### src/rtl/packet_buffer_read_arbiter.sv
// Two-requester read arbiter in front of the packet buffer RAM driver: serialises reads,
// routes each byte to its originator and aborts hung reads. Define
// PACKET_BUFFER_ARB_ROUND_ROBIN_EN for round-robin arbitration (default: B over A).
module packet_buffer_read_arbiter #(
  parameter int RAM_SIZE       = 2048,
  parameter int BYTE_LEN       = 8,
  parameter int TIMEOUT_CYCLES = 16,
  localparam int AW            = $clog2(RAM_SIZE)
) (
  input  logic                clk,
  input  logic                reset,
  input  logic                rd_req_a,
  input  logic [AW-1:0]       rd_addr_a,
  output logic                rd_ready_a,
  output logic [BYTE_LEN-1:0] rd_out_a,
  input  logic                rd_req_b,
  input  logic [AW-1:0]       rd_addr_b,
  output logic                rd_ready_b,
  output logic [BYTE_LEN-1:0] rd_out_b,
  output logic                ram_read_req,
  output logic [AW-1:0]       ram_read_addr,
  input  logic                ram_read_ready,
  input  logic [BYTE_LEN-1:0] ram_read_out,
  output logic [1:0]          grant,
  output logic                timeout_err
);

  localparam int CW = $clog2(TIMEOUT_CYCLES);

  typedef enum logic [1:0] {S_IDLE, S_READ, S_RESP} state_t;

  state_t              state, state_nxt;
  logic [CW-1:0]       tmo_cnt, tmo_cnt_nxt;
  logic                any_req, pick_b, timeout_hit, read_done;
  logic [BYTE_LEN-1:0] resp_data;

  logic                req_nxt, rdy_a_nxt, rdy_b_nxt, terr_nxt;
  logic [AW-1:0]       addr_nxt;
  logic [1:0]          grant_nxt;
  logic [BYTE_LEN-1:0] out_a_nxt, out_b_nxt;

  assign any_req     = rd_req_a | rd_req_b;
  assign timeout_hit = (tmo_cnt == CW'(TIMEOUT_CYCLES - 1));
  assign read_done   = ram_read_ready | timeout_hit;
  // An aborted read still answers the requester, with zero data.
  assign resp_data   = ram_read_ready ? ram_read_out : '0;

`ifdef PACKET_BUFFER_ARB_ROUND_ROBIN_EN
  logic prefer_b;

  assign pick_b = rd_req_b & (~rd_req_a | prefer_b);

  always_ff @(posedge clk or negedge reset) begin
    if (!reset) begin
      prefer_b <= 1'b0;
    end else if (state == S_IDLE && any_req) begin
      prefer_b <= ~pick_b;
    end
  end
`else
  // Ethernet TX is timing-critical, so B always wins a tie.
  assign pick_b = rd_req_b;
`endif

  always_ff @(posedge clk or negedge reset) begin
    if (!reset) begin
      state   <= S_IDLE;
      tmo_cnt <= '0;
    end else begin
      state   <= state_nxt;
      tmo_cnt <= tmo_cnt_nxt;
    end
  end

  always_comb begin
    state_nxt = state;
    case (state)
      S_IDLE:  if (any_req) state_nxt = S_READ;
      S_READ:  if (read_done) state_nxt = S_RESP;
      S_RESP:  state_nxt = S_IDLE;
      default: state_nxt = S_IDLE;
    endcase
  end

  always_comb begin
    tmo_cnt_nxt = tmo_cnt;
    grant_nxt   = grant;
    addr_nxt    = ram_read_addr;
    req_nxt     = ram_read_req;
    rdy_a_nxt   = 1'b0;
    rdy_b_nxt   = 1'b0;
    terr_nxt    = 1'b0;
    out_a_nxt   = rd_out_a;
    out_b_nxt   = rd_out_b;
    case (state)
      S_IDLE: begin
        if (any_req) begin
          grant_nxt   = pick_b ? 2'b10 : 2'b01;
          addr_nxt    = pick_b ? rd_addr_b : rd_addr_a;
          req_nxt     = 1'b1;
          tmo_cnt_nxt = '0;
        end
      end
      S_READ: begin
        if (read_done) begin
          req_nxt  = 1'b0;
          terr_nxt = ~ram_read_ready;
          if (grant[1]) begin
            out_b_nxt = resp_data;
            rdy_b_nxt = 1'b1;
          end else begin
            out_a_nxt = resp_data;
            rdy_a_nxt = 1'b1;
          end
        end else begin
          tmo_cnt_nxt = tmo_cnt + 1'b1;
        end
      end
      S_RESP: begin
        // Requests are not sampled here, giving the finished requester an edge to drop.
        grant_nxt = 2'b00;
      end
      default: ;
    endcase
  end

  always_ff @(posedge clk or negedge reset) begin
    if (!reset) begin
      grant         <= 2'b00;
      ram_read_addr <= '0;
      ram_read_req  <= 1'b0;
      rd_ready_a    <= 1'b0;
      rd_ready_b    <= 1'b0;
      rd_out_a      <= '0;
      rd_out_b      <= '0;
      timeout_err   <= 1'b0;
    end else begin
      grant         <= grant_nxt;
      ram_read_addr <= addr_nxt;
      ram_read_req  <= req_nxt;
      rd_ready_a    <= rdy_a_nxt;
      rd_ready_b    <= rdy_b_nxt;
      rd_out_a      <= out_a_nxt;
      rd_out_b      <= out_b_nxt;
      timeout_err   <= terr_nxt;
    end
  end

endmodule

### config.mk
export PLATFORM = ihp-sg13g2
export DESIGN_NAME = packet_buffer_read_arbiter
export DESIGN_NICKNAME = d
export VERILOG_FILES = /design/src/rtl/packet_buffer_read_arbiter.sv
export SDC_FILE = /design/constraint.sdc
export NUM_CORES = 1
export LEC_CHECK = 0
export BUFFER_PORTS_ARGS = -buffer_cell sg13g2_buf_2
export CORE_UTILIZATION = 39
export DETAILED_ROUTE_END_ITERATION = 12
export GPL_ROUTABILITY_DRIVEN = 0
export PLACE_DENSITY = 0.71
export SETUP_SLACK_MARGIN = 0.15
export SYNTH_ARGS = -nofsm -noshare
export SYNTH_HDL_FRONTEND = slang
export SYNTH_SLANG_ARGS = --single-unit
### constraint.sdc
create_clock -name clk -period 1.1 [get_ports clk]
set_clock_uncertainty 0.1 [all_clocks]
set_input_delay 0.055 -clock clk [delete_from_list [all_inputs] [get_ports clk]]
set_output_delay 0.055 -clock clk [all_outputs]
set_load 0.02 [all_outputs]
Word level (Yosys, flattened, before mapping)
Index checks and enable logic that the tools add are counted.
{ "op_classes": {"addsub": 1, "reduce_logical": 10, "n_eq_ne": 6, "mux": 22, "bitwise": 4} }
{ "op_table": {"columns": ["cell", "n"], "rows": [
  ["AND reduction 3 bit", 4],
  ["2-to-1 mux 11 bit", 1],
  ["2-to-1 mux 1 bit", 10],
  ["2-to-1 mux 2 bit", 4],
  ["2-to-1 mux 4 bit", 2],
  ["2-to-1 mux 8 bit", 1],
  ["case mux 2 bit (2 select lines)", 2],
  ["case mux 4 bit (2 select lines)", 1],
  ["!= test 2 bit (second input constant)", 3],
  ["AND reduction 2 bit", 3],
  ["adder 4 x 1 -> 4 bit (second input constant)", 1],
  ["equality test 4 bit (second input constant)", 1],
  ["nonzero test 2 bit", 2],
  ["equality test 2 x 1 -> 1 bit (second input constant)", 1],
  ["equality test 2 bit (second input constant)", 1],
  ["zero test 2 bit", 1],
  ["NOT 1 bit", 2],
  ["bitwise OR 1 bit", 2],
  ["case mux 1 bit (2 select lines)", 1]
]} }
{ "word_totals": {"register_bits": 39, "in_bits": 35} }

Depth between registers and ports, before layout
{ "logic_depth": {"depth_word": 4, "mapped_depth": 6, "depth_no_buf": 4} }

Least setup slack after synthesis
OpenSTA, ideal clock, no wires.
{ "synth_timing": {"path_type": "register -> register", "from": "register state[0]", "to": "register rd_out_a[0]", "setup_slack_ns": 0.141, "required_ns": 0.878, "t_arrival_ns": 0.737, "path_buffers": 2, "path_stages_with_launch": 7, "path_cell_list": "dfrbpq_1 -> nor2b_2 -> nand2b_1 -> buf_4 -> buf_8 -> o21ai_1 -> o21ai_1"} }
{ "synth_between": {"elab_chain_len": 2} }
{ "synth_rtl": {"columns": ["element", "line_no", "rtl"], "rows": [
  ["start: declaration", "32", "state_t state, state_nxt;"],
  ["start signal: assignment", "70", "state <= state_nxt;"],
  ["equality test 2 x 1 -> 1 bit", "95", "case (state)"],
  ["AND reduction 3 bit (no line)", null, null],
  ["end signal: assignment", "143", "rd_out_a <= out_a_nxt;"],
  ["end: declaration", "15", "output logic [BYTE_LEN-1:0] rd_out_a,"]
]} }
Every way passes these cells.
A chain may end at the register's enable or synchronous reset.

Worst setup path in the final report
{ "layout_timing": {"from": "input rd_req_a", "to": "register tmo_cnt[2]"} }
{ "layout_between": {"elab_chain_len": 3} }
{ "layout_rtl": {"columns": ["element", "line_no", "rtl"], "rows": [
  ["start: declaration", "12", "input logic rd_req_a,"],
  ["bitwise OR 1 bit", "42", "assign any_req = rd_req_a | rd_req_b;"],
  ["!= test 2 bit (no line)", null, null],
  ["AND reduction 3 bit (no line)", null, null],
  ["end signal: assignment", "71", "tmo_cnt <= tmo_cnt_nxt;"],
  ["end: declaration", "33", "logic [CW-1:0] tmo_cnt, tmo_cnt_nxt;"]
]} }
Every way passes these cells.

==> run_results.csv <==
group,metric,value,unit
status,status,"completed",
power_and_ir_drop,cellLeakagePower,230.7,nW
route,via_count,1714,
grt,track_usage,6.688,%
sta,finalSetupTns,0,ns
route,via_per_inst,5.356,
sta,min_period_over_period,88.17,%
sta,rsz0062_at_grt,"yes",
yosys,yosysWarnings,1,
sta,maxSlewHeadroom,90.91,%
setup_path,cp_slowest_stage_delay,0.37,ns
route,drc,0,
cts,root_buffer,"buf_4",
route,final_antenna_net_count,0,
sta,worst_pin_slew,0.2278,ns
setup_path,worst_setup_path_end_kind,"flip-flop",
sta,final_hold_viol_count,0,
yosys,netlist_area,3182,um^2
setup_path,arrival,0.96,ns
cts,tritoncts,"done",
floorplan,start_util,40.78,%
cts,cts.htree.levels,3,
cts,numCtsBuffers,9,
grt,antenna_found_initial,0,
route,drt_iter0_drc,117,
grt,overflow,0,
route,routedWlPerCell,23.63,um
floorplan,core_area,7804,um^2
setup_path,critPathSlowestCell,"dlygate4sd3_1",
setup_path,path_buf_inv,2,
grt,grt_pass1_vias,1793,
setup_path,crit_path_cell_trace,"dlygate4sd3_1, buf_2, nor2_1, nand2b_1, o21ai_1, o21ai_1",
yosys,synthCells,181,
floorplan,die_h,125.3,um
setup_path,cpMostUsedCell,"o21ai_1",
setup_path,crit_path_start_kind,"input pin",
final_layout,syn_to_final_growth,50.29,%
final_layout,final_cells,320,
yosys,ys.flop_type,"dfrbpq_1",
sta,finalSetupViolCount,0,
cts,clk_pin_slew,0.04,ns
cts,cts_max_path_buffers,2,
power_and_ir_drop,p_per_area,1165,nW/um^2
final_layout,drive_above_1_share,30.63,%
grt,grt_pass1_wl,11550,um
floorplan,rows,23,
setup_path,required,1.09,ns
floorplan,tap_cells,0,
worst_hold_path,hold_path.class,"in2reg",
yosys,avgSynthCellArea,17.58,um^2
yosys,synth.distinct_cells,25,
final_layout,fill_cells,391,
floorplan,dieArea,15710,um^2
cts,cts_sinks,39,
yosys,ys_ff_latch,39,
power_and_ir_drop,power,5.571,mW
setup_path,critical_path_class,"in2reg",
placed_design,dp_hpwl,5085,um
cts,clkLatencyLatePin,0.22,ns
sta,drv_fanout,0,
final_layout,nNetsFinal,350,
sta,drv_slew,0,
sta,clock.fmax,1.031,GHz
sta,period_needed,0.9699,ns
route,drtPass1Iterations,4,
grt,grt_max_degree,9,
floorplan,die_x,125.3,um
yosys,syn_nets,216,
power_and_ir_drop,ir_drop,20.18,mV
setup_path,r2r_slack,0.13,ns
setup_path,crit_family,"buffers and inverters",
setup_path,crit_fanout,6,
placed_design,io_buffers,67,
route,wl,7561,um
sta,hold_ws,0.01250,ns
job,cap_violations,0,
placed_design,dp_cells,261,
yosys,yosysSeqAreaShare,60.03,%
floorplan,ios,68,
final_layout,num_antenna_cells,0,
[final timing paths]
path,depth (start not counted),start,end
max,6,rd_req_a,tmo_cnt[2]$_DFFE_PN0P_
max reg2reg,5,state[0]$_DFFE_PN0P_,tmo_cnt[2]$_DFFE_PN0P_
max in group asynchronous,3,reset,rd_out_b[2]$_DFFE_PN0P_
min,4,rd_addr_a[3],ram_read_addr[3]$_DFFE_PN0P_
min reg2reg,2,grant[0]$_DFFE_PN0P_,grant[0]$_DFFE_PN0P_
min in group asynchronous,2,reset,rd_out_b[1]$_DFFE_PN0P_
[routing by layer]
| layer | GRT usage [%] | part of all wire, % | wire (um) |
|---|---|---|---|
| Metal2 | 17.02 | 54 | 4051 |
| Metal3 | 10.55 | 45 | 3383 |
| Metal4 | 0 | 1.7 | 126 |
| Metal5 | 0 | 0 | 0 |
[state kept, by name, summed over array words and instances, names as in the netlist]
register	cells
rd_ready_b	1
rd_out_a	8
grant	2
rd_ready_a	1
ram_read_addr	11
ram_read_req	1
rd_out_b	8
timeout_err	1
tmo_cnt	4
state	2
[cell usage in the layout (no fill, tap or decap), types with 11 or more instances in the layout]
cell	netlist	layout
buf_1	3	29
nor2b_1	15	14
buf_2	3	69
o21ai_1	40	40
dfrbpq_1	39	36
nand2_1	12	11
a21oi_1	25	24
nor2_1	13	13
dlygate4sd3_1	0	33
buf_4	3	11
[tightest hold or removal path, stage by stage]
cell and delay [ns]:
buf_2 0.06, nor2b_1 0.07, a21oi_1 0.06, a21oi_1 0.07
[where the power goes]
part           switching, mW  total [mW]  internal, mW
logic                   1.05        1.92         0.872
clock network          0.317       0.681         0.363
registers              0.207        2.97          2.76
total                   1.57        5.57          4.00
[Yosys cell counts (2+ instances only)]
library cell	count	area, um^2
or2_1	3	27.22
nor3_1	3	27.22
buf_1	3	21.77
nor2b_1	15	136.1
nand2_1	12	87.09
o21ai_1	40	362.9
nand3_1	2	18.14
buf_2	3	27.22
buf_4	3	43.55
a21oi_1	25	226.8
nand2b_1	2	18.14
inv_1	7	38.10
dfrbpq_1	39	1911
nor2_1	13	94.35
[final cells by class]
cell class	count	area [um^2]	share of cell area (%)
clock inverters	1	5.443	0.1138
repair buffers	133	1502	31.41
flip-flops and latches	39	1916	40.06
clock buffers	15	174.2	3.642
multi-input cells	125	1147	23.98
inverters	7	38.10	0.7967
[per-stage QoR]
stage | util [%] | instance area, um^2 | setup WS, ns
final | 61.29 | 4783 | 0.1301
after CTS | 59.54 | 4647 | 0.1248
after global routing | 61.29 | 4783 | 0.07244
after detailed placement | 49.38 | 3854 | 0.06292
after floorplan | - | 3193 | 0.1477
after global placement | 49.38 | 3854 | 0.1153
[kinds of logic (layout without fill, tap and decap cells)]
logic type	Yosys count	after routing	share of synthesized area, %
simple gates	58	58	15.85
compound gates	67	67	19.27
buf+inv	17	156	4.846
flops	39	39	60.03
[what timing repair did]
item / 4_1_cts / 5_1_grt
resized for setup: 10 / 14
cloned: 0 / 0
setup buffers: 4 / 6
pin swaps: 1 / 10
setup endpoints to repair: 25 / 31
endpoints found under the hold margin: 31 / 0
hold buffers: 33 / 0
No activity file was read; power rests on OpenSTA's default activity.
